$ cat config.mk
export PLATFORM = ihp-sg13g2
export DESIGN_NAME = instr_sequencer
export DESIGN_NICKNAME = d
export VERILOG_FILES = /design/src/rtl/instr_sequencer.sv
export SDC_FILE = /design/constraint.sdc
export NUM_CORES = 1
export LEC_CHECK = 0
export BUFFER_PORTS_ARGS = -buffer_cell sg13g2_buf_2
export CORE_MARGIN = 25
export CORE_UTILIZATION = 43
export CTS_BUF_LIST = sg13g2_buf_4 sg13g2_buf_8
export DETAILED_ROUTE_END_ITERATION = 7
export SYNTH_ARGS = -nofsm -noshare
export SYNTH_HDL_FRONTEND = slang
export SYNTH_SLANG_ARGS = --single-unit
$ cat constraint.sdc
create_clock -name clk -period 2.9 [get_ports clk]
set_input_delay 0.58 -clock clk [delete_from_list [all_inputs] [get_ports clk]]
set_output_delay 0.58 -clock clk [all_outputs]
set_load 0.005 [all_outputs]
$ cat src/rtl/instr_sequencer.sv
`default_nettype none
// ============================================================================
// instr_sequencer : program RAM that issues 13-bit instructions in order,
//                   with idle gaps inserted after each multiply.
// Revision 1.0
// ============================================================================
module instr_sequencer #(
    parameter int          AW         = 4,
    parameter int          MUL_WAIT   = 2,
    parameter logic [12:0] IDLE_INSTR = 13'b1011111111111
) (
    input  logic          clk,
    input  logic          rst,
    input  logic          prog_we,
    input  logic [AW-1:0] prog_addr,
    input  logic [12:0]   prog_data,
    input  logic [AW:0]   prog_len,
    input  logic          start,
    input  logic          proc_ready,
    output logic [12:0]   instruction,
    output logic          instr_valid,
    output logic          busy,
    output logic          done,
    output logic [AW-1:0] pc
);

    localparam int              c_DEPTH     = 2 ** AW;
    localparam int              c_CW        = (MUL_WAIT < 2) ? 1 : $clog2(MUL_WAIT + 1);
    localparam logic [AW:0]     c_MAX_LEN   = (AW + 1)'(c_DEPTH);
    localparam logic [c_CW-1:0] c_WAIT_LOAD = c_CW'(MUL_WAIT);

    typedef enum logic [1:0] {
        S_IDLE  = 2'd0,
        S_ISSUE = 2'd1,
        S_WAIT  = 2'd2,
        S_DONE  = 2'd3
    } state_t;

    state_t          r_state, w_state_nx;
    logic [AW-1:0]   r_pc, w_pc_nx;
    logic [AW:0]     r_len, w_len_nx;
    logic [c_CW-1:0] r_cnt, w_cnt_nx;
    logic            w_zero_start;
    logic            w_last;
    logic            w_is_mul;

    logic [12:0]     r_ram [c_DEPTH];
    logic [12:0]     r_instr;
    logic            r_valid;
    logic            r_busy;
    logic            r_done;

    // r_instr always holds ram[pc] while issuing, so decode the op from it
    assign w_last   = ({1'b0, r_pc} == (r_len - 1'b1));
    assign w_is_mul = (r_instr[12:11] == 2'b11);

    always_comb begin
        w_state_nx   = r_state;
        w_pc_nx      = r_pc;
        w_len_nx     = r_len;
        w_cnt_nx     = r_cnt;
        w_zero_start = 1'b0;
        case (r_state)
            S_IDLE: begin
                if (start) begin
                    if (prog_len == '0) begin
                        w_zero_start = 1'b1;
                    end else begin
                        w_len_nx   = (prog_len > c_MAX_LEN) ? c_MAX_LEN : prog_len;
                        w_pc_nx    = '0;
                        w_state_nx = S_ISSUE;
                    end
                end
            end
            S_ISSUE: begin
                if (proc_ready) begin
                    if (w_last) begin
                        w_state_nx = S_DONE;
                    end else begin
                        w_pc_nx = r_pc + 1'b1;
                        if (w_is_mul && (MUL_WAIT > 0)) begin
                            w_cnt_nx   = c_WAIT_LOAD;
                            w_state_nx = S_WAIT;
                        end
                    end
                end
            end
            S_WAIT: begin
                if (r_cnt <= c_CW'(1)) begin
                    w_state_nx = S_ISSUE;
                end else begin
                    w_cnt_nx = r_cnt - 1'b1;
                end
            end
            default: begin
                w_state_nx = S_IDLE;
            end
        endcase
    end

    // Program RAM: no reset, so a loaded program survives rst
    always_ff @(posedge clk) begin
        if (prog_we && !r_busy) begin
            r_ram[prog_addr] <= prog_data;
        end
    end

    always_ff @(posedge clk) begin
        if (rst) begin
            r_state <= S_IDLE;
            r_pc    <= '0;
            r_len   <= '0;
            r_cnt   <= '0;
            r_instr <= IDLE_INSTR;
            r_valid <= 1'b0;
            r_busy  <= 1'b0;
            r_done  <= 1'b0;
        end else begin
            r_state <= w_state_nx;
            r_pc    <= w_pc_nx;
            r_len   <= w_len_nx;
            r_cnt   <= w_cnt_nx;
            r_instr <= (w_state_nx == S_ISSUE) ? r_ram[w_pc_nx] : IDLE_INSTR;
            r_valid <= (w_state_nx == S_ISSUE);
            r_busy  <= (w_state_nx == S_ISSUE) || (w_state_nx == S_WAIT);
            r_done  <= (w_state_nx == S_DONE) || w_zero_start;
        end
    end

    assign instruction = r_instr;
    assign instr_valid = r_valid;
    assign busy        = r_busy;
    assign done        = r_done;
    assign pc          = r_pc;

endmodule

`default_nettype wire

==> Yosys cells after proc, flatten, opt, wreduce, memory -nomap -nowiden <==
Memories as Yosys holds them, arrays and structs flattened. A register that Yosys moved wholly into a read port is not among the register bits.
Index checks and enable logic that the tools add are counted.
{ "op_classes": {"n_mux": 23, "n_reduce_logical": 10, "order_cmp": 2, "addsub": 3, "eq_ne": 11, "bitwise": 2} }
{ "ops": {"columns": ["operator", "n"], "rows": [
  ["2-bit two-way mux", 10],
  ["4-bit two-way mux", 4],
  ["2-bit equality test, second input constant", 4],
  ["2-bit inequality test, second input constant", 4],
  ["4-bit case mux with 2 select lines", 1],
  ["2-bit case mux with 3 select lines", 1],
  ["4-bit by 5-bit equality test with 1-bit output", 1],
  ["5-bit > comparator, second input constant", 1],
  ["5-bit zero test", 1],
  ["1-bit two-way mux", 5],
  ["5-bit two-way mux", 1],
  ["5-bit AND reduction", 1],
  ["5-bit by 1-bit subtractor with 5-bit output, second input constant", 1],
  ["4-bit by 1-bit adder with 4-bit output, second input constant", 1],
  ["2-bit by 1-bit equality test with 1-bit output, second input constant", 2],
  ["2-bit case mux with 2 select lines", 1],
  ["3-bit AND reduction", 1],
  ["2-bit by 1-bit less-or-equal comparator with 1-bit output, second input constant", 1],
  ["2-bit zero test", 1],
  ["1-bit logical OR", 2],
  ["1-bit inverter", 2],
  ["2-bit nonzero test", 1],
  ["2-bit OR reduction", 1],
  ["2-bit by 1-bit subtractor with 2-bit output, second input constant", 1],
  ["other kinds (2)", 2]
]} }
{ "word_totals": {"reg_bits": 16, "ramBits": 208, "out_inout_bits": 20, "word_cells": 59, "memories": 1, "in_bits": 27} }
{ "mem_list": {"columns": ["memory", "words", "width", "rd", "rd_ports_with_merged_regs", "wr", "line", "rtl"], "rows": [
  ["r_ram", 16, 13, 1, 1, 1, "47", "logic [12:0] r_ram [c_DEPTH];"]
]} }

==> Logic depth before layout (Yosys ltp) <==
Gate-level depths: netlist (run 1).
{ "logic_depth": {"word_depth": 8, "ltp_mapped": 13, "depth_no_buf": 9} }

==> Worst setup path before layout (run 1) <==
No wires, ideal clock.
{ "synth_path": {"path_type": "input to register", "startpoint": "in prog_len[3]", "endpoint": "reg r_instr[10] (netlist: instruction[10]) (read register of r_ram)", "arrival_ns": 1.812, "path_slack_ns": 0.949, "path_stages": 12, "required_time_ns": 2.761, "path_cell_list": "or2_1 -> or4_1 -> buf_1 -> nand2_1 -> buf_2 -> buf_2 -> buf_1 -> and2_1 -> a221oi_1 -> o21ai_1 -> nand4_1 -> a221oi_1"} }
{ "synth_via": {"elab_chain_cells": 7, "elab_cells_between_ends": 10} }
{ "synth_rtl": {"columns": ["element", "line", "rtl"], "rows": [
  ["start: declaration", "17", "input logic [AW:0] prog_len,"],
  ["5-bit zero test (*)", "66", "if (prog_len == '0) begin"],
  ["2-bit two-way mux", "66", null],
  ["2-bit two-way mux", "65", "if (start) begin"],
  ["2-bit case mux with 3 select lines", "63", "case (r_state)"],
  ["2-bit by 1-bit equality test with 1-bit output", "123", "r_instr <= (w_state_nx == S_ISSUE) ? r_ram[w_pc_nx] : IDLE_INSTR;"],
  ["1-bit inverter (no source line)", null, null],
  ["2-bit OR reduction (no source line)", null, null],
  ["end: declaration", "48", "logic [12:0] r_instr;"]
]} }
Every way passes the cells marked *; elsewhere a longest branch is shown, timed or not.
A chain may end at the register's enable or synchronous reset.

==> Worst setup path after layout (run 1) <==
{ "layout_path": {"startpoint": "reg r_pc[0] (netlist: pc[0])", "endpoint": "reg r_instr[3] (netlist: instruction[3]) (read register of r_ram)"} }
{ "layout_via": {"elab_chain_cells": 7, "elab_cells_between_ends": 13} }
{ "layout_rtl": {"columns": ["element", "line", "rtl"], "rows": [
  ["start: declaration", "40", "logic [AW-1:0] r_pc, w_pc_nx;"],
  ["start signal: assignment", "120", "r_pc <= w_pc_nx;"],
  ["4-bit by 5-bit equality test with 1-bit output", "54", "assign w_last = ({1'b0, r_pc} == (r_len - 1'b1));"],
  ["2-bit two-way mux", "77", "if (w_last) begin"],
  ["2-bit two-way mux", "76", "if (proc_ready) begin"],
  ["2-bit case mux with 3 select lines", "63", null],
  ["2-bit by 1-bit equality test with 1-bit output", "123", null],
  ["1-bit inverter (no source line)", null, null],
  ["2-bit OR reduction (no source line)", null, null]
]} }
Several ways; a longest one is shown, not always the timed one.

==> out/qor.yml, run 1 <==
floorplan:
  pin_count: 47
  die_x_um: 281
  dieArea_um2: 79200
  die_h_um: 281
  core_area_um2: 52400
  start_util_pct: 44.0
  tap-cell-count: 0
  rows: 60
clocking:
  cts_tree: "built"
  numCtsBuffers: 39
  clkLatencyLatePin_ns: 0.28
  cts_resized: 0
  hold_buffers: 0
  htreeDepth: 3
  postCtsSetupBuffers: 0
  cts_max_path_buffers: 3
  root_buffer: "buf_8"
  cts.clk_slew.worst_paths_ns: 0.03
  clkSinkCount: 237
power:
  worst_ir_drop_vdd_uv: 4810
  p_leak_nw: 1770
  pwr_density_cell_nw_per_um2: 336
final_layout:
  fin_nets: 1497
  fin_cells: 1471
  antennaDiodeCount: 0
  layout-drive-gt1-share_pct: 8.23
  mostFrequentLayoutCell: "mux2_1"
  final_cell_mix: "mux2_1 (273), dfrbpq_1 (237), tiehi (237)"
  area_growth_pct: 14.2
  utilization_pct: 50.2
setup_path:
  arrival_ns: 2.76
  required_ns: 3.04
  cp-start-kind: "flip-flop"
  end_kind: "flip-flop"
  crit_path_max_fanout: 8
  critical_path_class: "reg2reg"
flow_run:
  drv_cap: 0
routing:
  postRouteAntennaNets: 0
  totalWireLength_um: 46700
  wl_metal2_um: 23200
  drcViolationCount: 0
  vias_per_cell: 6.35
  num_vias: 9347
  wl_per_cell_um: 31.7
  wl_metal3_um: 22000
  metal4WireLength_um: 1480
  drtIter0Drc: 472
  drtPass1Iterations: 4
synthesis:
  synth_xor_area_share_pct: 0.252
  ys_ff_latch: 237
  synth_cell_types: 35
  synth.top_cell.area_share_pct: 50.4
  synth_mux_area_share_pct: 25.6
  synthSimpleGateAreaFrac_pct: 10.1
  synth_compound_area_share_pct: 9.13
  yosys.area.top_type: "dfrbpq_1"
  ys_seq_area_share_pct: 50.4
  yosys_warnings: 1
  ys_top_cells_by_area: "dfrbpq_1 (50%), mux2_1 (22%), a221oi_1 (4.2%)"
  synth_comb_area_leader: "multiplexers"
  syn_area_um2: 23000
  syn_inst: 1115
  syn_avg_cell_area_um2: 20.7
timing:
  maxSlewViolCount: 0
  fin_crit_sh_pct: 90.3
  clock_skew_ns: 0.0104
  rsz0062_at_grt: "false"
  min_period_ns: 2.62
  setup_tns_ns: 0
  finalHoldViolations: 0
  hold_ws_ns: 0.316
  setup_viol: 0
  fmax_ghz: 0.382
  tightest_slew_ns: 0.859
  drv_fanout: 0
  relSlewSlack_pct: 65.8
global_routing:
  overflow: 0
  grt_max_degree: 9
  grt_pass1_wl_um: 71700
  grt_antenna_before_repair: 0
  grt_usage_pct: 7.66
  grt_pass1_vias: 9850
min_path:
  hp-class: "reg2reg"
placed_design:
  port_buffers: 46
  placedCellCount: 1429
  dp_hpwl_um: 35400
  gp_congestion: 0.500
status:
  status: "completed"
-- path summary, 6_finish.rpt --
check	startpoint	endpoint	slack [ns]	cells past startpoint
min reg2reg	r_ram[1][11]$_DFFE_PP_	r_ram[1][11]$_DFFE_PP_	0.32	1
max reg2reg	pc[0]$_SDFF_PP0_	instruction[3]$_SDFF_PP1_	0.28	10
max	pc[0]$_SDFF_PP0_	instruction[3]$_SDFF_PP1_	0.28	10
min	r_ram[1][11]$_DFFE_PP_	r_ram[1][11]$_DFFE_PP_	0.32	1
-- per-layer routing --
metal	vias up	part of all wire (%)	track usage [%]
Metal5	-	0.077	0
Metal3	207	47	13.1
Metal4	3	3.2	0.261
Metal2	4385	50	17.7
Metal1	4752	-	-
-- through the flow --
stage          total power [mW]  instance area (um2)  setup slack [ns]
4_1_cts                    8.87                26300             0.312
5_1_grt                    9.18                26300            0.0437
2_1_floorplan              6.61                24800             0.949
3_5_place_dp               6.97                25300             0.339
6_report                   8.85                26300             0.280
3_3_place_gp               6.94                25300             0.398
-- Yosys cell counts, drive strengths merged --
master  instances
and2           57
xnor2           3
nor4            5
nand2b         19
and3            1
o21ai          85
nor2b           8
nor2           82
dfrbpq        237
a22oi           8
nand2          43
mux4           24
tiehi           1
xor2            1
a221oi         66
nand3b          1
buf           113
a21o            7
nand4          30
inv            10
mux2          274
or4             1
nor3           14
or2             4
a21oi          20
nand3           1
-- kinds of logic after synthesis --
logic type	count (synthesis)
AO/OA/AOI/OAI	186
buffers and inverters	123
other	1
AND/OR/NAND/NOR	266
flip-flops	237
multiplexers	298
XOR/XNOR	4
-- critical path: stages, from the launching register on --
cell and delay [ns]:
dfrbpq_1 0.27, nor2b_2 0.15, a22oi_1 0.09, mux2_2 0.17, o21ai_1 0.33, xnor2_1 0.29, nor3_1 0.68, buf_1 0.30
o21ai_1 0.08, nand4_1 0.06, a221oi_1 0.06
-- flip-flops by register name, summed over array words and instances, names as in the netlist, 2 cells and up --
| signal | flops |
|---|---|
| instruction | 13 |
| r_len | 5 |
| pc | 4 |
| r_cnt | 2 |
| r_ram | 208 |
| r_state | 2 |
-- layout make-up --
class	instances	area, um2
multi-input combinational	754	10400
tie	237	1720
timing repair buffer	191	1560
clock buffer	42	991
inverter	10	54.4
sequential	237	11600
fill	2926	26100
-- report_power, final --
part / total [mW] / internal [mW] / switching (mW)
combinational: 1.18 / 0.701 / 0.477
sequential: 5.76 / 5.42 / 0.349
clock: 1.91 / 1.07 / 0.836
total: 8.85 / 7.18 / 1.66
No activity file was read; power rests on OpenSTA's default activity.
==> run 2, diff against run 1 <==
CORE_MARGIN = unset   (was 25)
==> out/qor.yml, run 2 (synthesis gave the netlist of run 1 again) <==
routing:
  postRouteAntennaNets: 0
  metal4WireLength_um: 1200
  wl_per_cell_um: 31.6
  totalWireLength_um: 46400
  drcViolationCount: 0
  top_layer: "Metal4"
  wl_metal3_um: 21100
  wl_metal2_um: 24100
  vias_per_cell: 6.25
  drtPass1Iterations: 4
  drtIter0Drc: 460
  num_vias: 9173
power:
  p_leak_nw: 1770
  finalPower_mw: 8.85
  worst_ir_drop_vdd_uv: 3570
  pwr_density_cell_nw_per_um2: 337
final_layout:
  antennaDiodeCount: 0
  design_area_um2: 26200
  mostFrequentLayoutCell: "mux2_1"
  largest_register_ffs: 208
  final_cell_mix: "mux2_1 (273), dfrbpq_1 (237), tiehi (237)"
  fin_nets: 1494
  area_growth_pct: 13.9
  num-fill-cells: 2925
  layout-drive-gt1-share_pct: 7.70
  regMostFlops: "r_ram"
timing:
  setup_viol: 0
  setup_tns_ns: 0
  fmax_ghz: 0.400
  maxSlewViolCount: 0
  setup_ws_ns: 0.397
  min_period_ns: 2.50
  drv_fanout: 0
  tightest_slew_ns: 0.787
  hold_ws_ns: 0.312
  fin_crit_sh_pct: 86.3
  clock_skew_ns: 0.0123
  finalHoldViolations: 0
  relSlewSlack_pct: 68.6
  rsz0062_at_grt: "false"
clocking:
  root_buffer: "buf_8"
  htreeDepth: 3
  hold_buffers: 0
  clkSinkCount: 237
  numCtsBuffers: 39
  cts_tree: "built"
  cts_max_path_buffers: 3
  cts_resized: 0
  cts.clk_slew.worst_paths_ns: 0.04
  postCtsSetupBuffers: 0
  clkLatencyLatePin_ns: 0.28
status:
  status: "completed"
floorplan:
  tap-cell-count: 0
  dieArea_um2: 71000
  core_area_um2: 52400
  die_h_um: 266
  pin_count: 47
  start_util_pct: 44.0
  die_x_um: 266
  rows: 60
placed_design:
  place_ws_ns: 0.251
  port_buffers: 46
  gp_congestion: 0.490
  dpl_cell_area_um2: 25200
  dp_hpwl_um: 35600
min_path:
  hp-class: "reg2reg"
setup_path:
  arrival_ns: 2.64
  crit_path_max_fanout: 8
  ff2ff_setup_slack_ns: 0.40
  cp-start-kind: "flip-flop"
  end_kind: "flip-flop"
  critical_path_class: "reg2reg"
  required_ns: 3.03
global_routing:
  grt_max_degree: 9
  grt_antenna_before_repair: 0
  grt_usage_pct: 8.50
  grt_pass1_vias: 9563
  grt_pass1_wl_um: 70800
  overflow: 0
flow_run:
  drv_cap: 0
==> run 2: worst max-delay path, stage by stage (launching register included) <==
cell      delay, ns
dfrbpq_1       0.27
xor2_1         0.20
mux2_2         0.23
o21ai_1        0.29
buf_1          0.24
mux2_1         0.20
o21ai_1        0.16
buf_1          0.28
buf_1          0.24
o21ai_1        0.08
nand4_1        0.09
a221oi_1       0.08
==> run 2: stage by stage <==
| stage | instances | utilization (%) |
|---|---|---|
| floorplan | 1351 | - |
| global placement | 1426 | 48.2 |
| detailed placement | 1426 | 48.2 |
| CTS | 1468 | 50.1 |
| global route | 1468 | 50.1 |
| finish | 1468 | 50.1 |
==> run 2: final timing paths <==
check,cells after the start,end,startpoint
worst max-delay path,11,instruction[0]$_SDFF_PP1_,pc[2]$_SDFF_PP0_
worst min register to register,2,r_cnt[0]$_SDFFE_PP0P_,r_cnt[0]$_SDFFE_PP0P_
worst max register to register,11,instruction[0]$_SDFF_PP1_,pc[2]$_SDFF_PP0_
worst min-delay path,2,r_cnt[0]$_SDFFE_PP0P_,r_cnt[0]$_SDFFE_PP0P_
==> run 2: final cells by class <==
class                           count  area (um2)  share of cell area [%]
Sequential cell                   237       11600                    44.3
Multi-Input combinational cell    754       10400                    39.5
Tie cell                          237        1720                    6.56
Timing Repair Buffer              188        1490                    5.67
Clock buffer                       42         991                    3.78
Inverter                           10        54.4                   0.207
==> run 2: power by group <==
group | switching, mW | total (mW) | internal (mW)
registers | 0.354 | 5.77 | 5.42
clock network | 0.835 | 1.90 | 1.07
logic | 0.478 | 1.17 | 0.697
==> run 2: metal layers <==
layer   up-vias  global-route usage, %
Metal1     4757                      -
Metal2     4224                   20.5
Metal3      192                   14.0
Metal4        0                  0.108
Metal5        -                      0
==> run 3, diff against run 2 <==
CELL_PAD_IN_SITES_DETAIL_PLACEMENT = 0   (was unset)
CELL_PAD_IN_SITES_GLOBAL_PLACEMENT = 2   (was unset)
PLACE_DENSITY_LB_ADDON = 0.1   (was unset)
==> out/qor.yml, run 3 (synthesis gave the netlist of run 1 again) <==
timing:
  rsz0062_at_grt: "false"
  clock_skew_ns: 0.00779
  setup_viol: 0
  drv_fanout: 0
  min_period_ns: 2.42
  relSlewSlack_pct: 67.8
  tightest_slew_ns: 0.807
  setup_tns_ns: 0
  fin_crit_sh_pct: 83.4
  maxSlewViolCount: 0
  finalHoldViolations: 0
  fmax_ghz: 0.413
clocking:
  clkLatencyLatePin_ns: 0.28
  postCtsSetupBuffers: 0
  htreeDepth: 3
  cts_resized: 0
  hold_buffers: 0
  cts_tree: "built"
  root_buffer: "buf_8"
  clkSinkCount: 237
  cts.clk_slew.worst_paths_ns: 0.03
  cts_max_path_buffers: 3
  numCtsBuffers: 39
final_layout:
  largest_register_ffs: 208
  antennaDiodeCount: 0
  layout-drive-gt1-share_pct: 8.10
  utilization_pct: 50.3
  area_growth_pct: 14.4
  final_cell_mix: "mux2_1 (273), dfrbpq_1 (237), tiehi (237)"
  mostFrequentLayoutCell: "mux2_1"
  fin_nets: 1506
  regMostFlops: "r_ram"
routing:
  postRouteAntennaNets: 0
  drtIter0Drc: 453
  wl_per_cell_um: 34.0
  totalWireLength_um: 50400
  drcViolationCount: 0
  vias_per_cell: 6.12
  num_vias: 9071
  drtPass1Iterations: 5
floorplan:
  die_x_um: 266
  pin_count: 47
  core_area_um2: 52400
  tap-cell-count: 0
  die_h_um: 266
  rows: 60
  start_util_pct: 44.0
  dieArea_um2: 71000
global_routing:
  grt_antenna_before_repair: 0
  grt_max_degree: 9
  overflow: 0
  grt_usage_pct: 9.24
  grt_pass1_vias: 9830
  grt_pass1_wl_um: 75400
power:
  pwr_density_cell_nw_per_um2: 336
  worst_ir_drop_vdd_uv: 7210
  p_leak_nw: 1770
min_path:
  hold-path-cell-count: 2
  hp-class: "reg2reg"
status:
  status: "completed"
setup_path:
  arrival_ns: 2.54
  cp-start-kind: "flip-flop"
  required_ns: 3.02
  reg2regPathDepth: 11
  ff2ff_setup_slack_ns: 0.48
  rr_endpoint: "instruction[4]$_SDFF_PP1_"
  rr_startpoint: "pc[0]$_SDFF_PP0_"
  crit_path_max_fanout: 8
  endpoint: "instruction[4]$_SDFF_PP1_"
  critical_path_class: "reg2reg"
  end_kind: "flip-flop"
  crit_start: "pc[0]$_SDFF_PP0_"
placed_design:
  gp_congestion: 0.489
  port_buffers: 46
  dp_hpwl_um: 38000
flow_run:
  drv_cap: 0
run 3: changes by cell type in the layout (fill, tap and decap cells not counted), sizes merged:
cell and change:
buf +11, inv +2
run 3: cell type report:
class	instances	area, um2
Clock buffer	41	967
Clock inverter	2	12.7
Fill cell	2918	26000
Inverter	10	54.4
Multi-Input combinational cell	754	10400
Sequential cell	237	11600
Tie cell	237	1720
Timing Repair Buffer	200	1630
run 3: worst min-delay path by stage:
| stage | startpoint | to | slack (ns) |
|---|---|---|---|
| 4_1_cts | r_len[3]$_SDFFE_PP0P_ | r_len[3]$_SDFFE_PP0P_ | 0.31 |
| 3_3_place_gp | r_cnt[0]$_SDFFE_PP0P_ | r_cnt[0]$_SDFFE_PP0P_ | 0.31 |
| 5_1_grt | r_ram[0][2]$_DFFE_PP_ | r_ram[0][2]$_DFFE_PP_ | 0.32 |
| 3_5_place_dp | r_len[3]$_SDFFE_PP0P_ | r_len[3]$_SDFFE_PP0P_ | 0.30 |
| 6_report | r_len[3]$_SDFFE_PP0P_ | r_len[3]$_SDFFE_PP0P_ | 0.31 |
| 2_1_floorplan | r_len[3]$_SDFFE_PP0P_ | r_len[3]$_SDFFE_PP0P_ | 0.28 |
run 3: metal layers:
metal	part of all wire, %	track usage [%]	wire length [um]
Metal3	50	16.5	25100
Metal5	0	0	0
Metal4	1.7	0	864
Metal2	48	20.8	24400
run 3: per-stage QoR:
| stage | std cells | power [mW] | hold WS [ns] | area (um2) | worst slack [ns] |
|---|---|---|---|---|---|
| finish | 1481 | 8.85 | 0.313 | 26400 | 0.480 |
| global route | 1481 | 9.19 | 0.321 | 26400 | 0.207 |
| floorplan | 1351 | 6.61 | 0.279 | 24800 | 0.949 |
| detailed placement | 1438 | 6.99 | 0.304 | 25400 | 0.188 |
| global placement | 1438 | 6.97 | 0.305 | 25400 | 0.201 |
| CTS | 1481 | 8.87 | 0.313 | 26400 | 0.426 |
run 3: where the power goes:
group / internal (mW) / switching, mW
Sequential: 5.41 / 0.348
Clock: 1.05 / 0.857
Combinational: 0.701 / 0.482
run 3: worst max-delay path: stages (launching register included):
cell	delay (ns)
dfrbpq_1	0.28
nor2b_2	0.15
a22oi_1	0.09
mux2_2	0.19
o21ai_1	0.30
mux2_1	0.19
o21ai_1	0.16
buf_2	0.18
buf_1	0.18
o21ai_1	0.08
nand4_1	0.25
a221oi_1	0.21
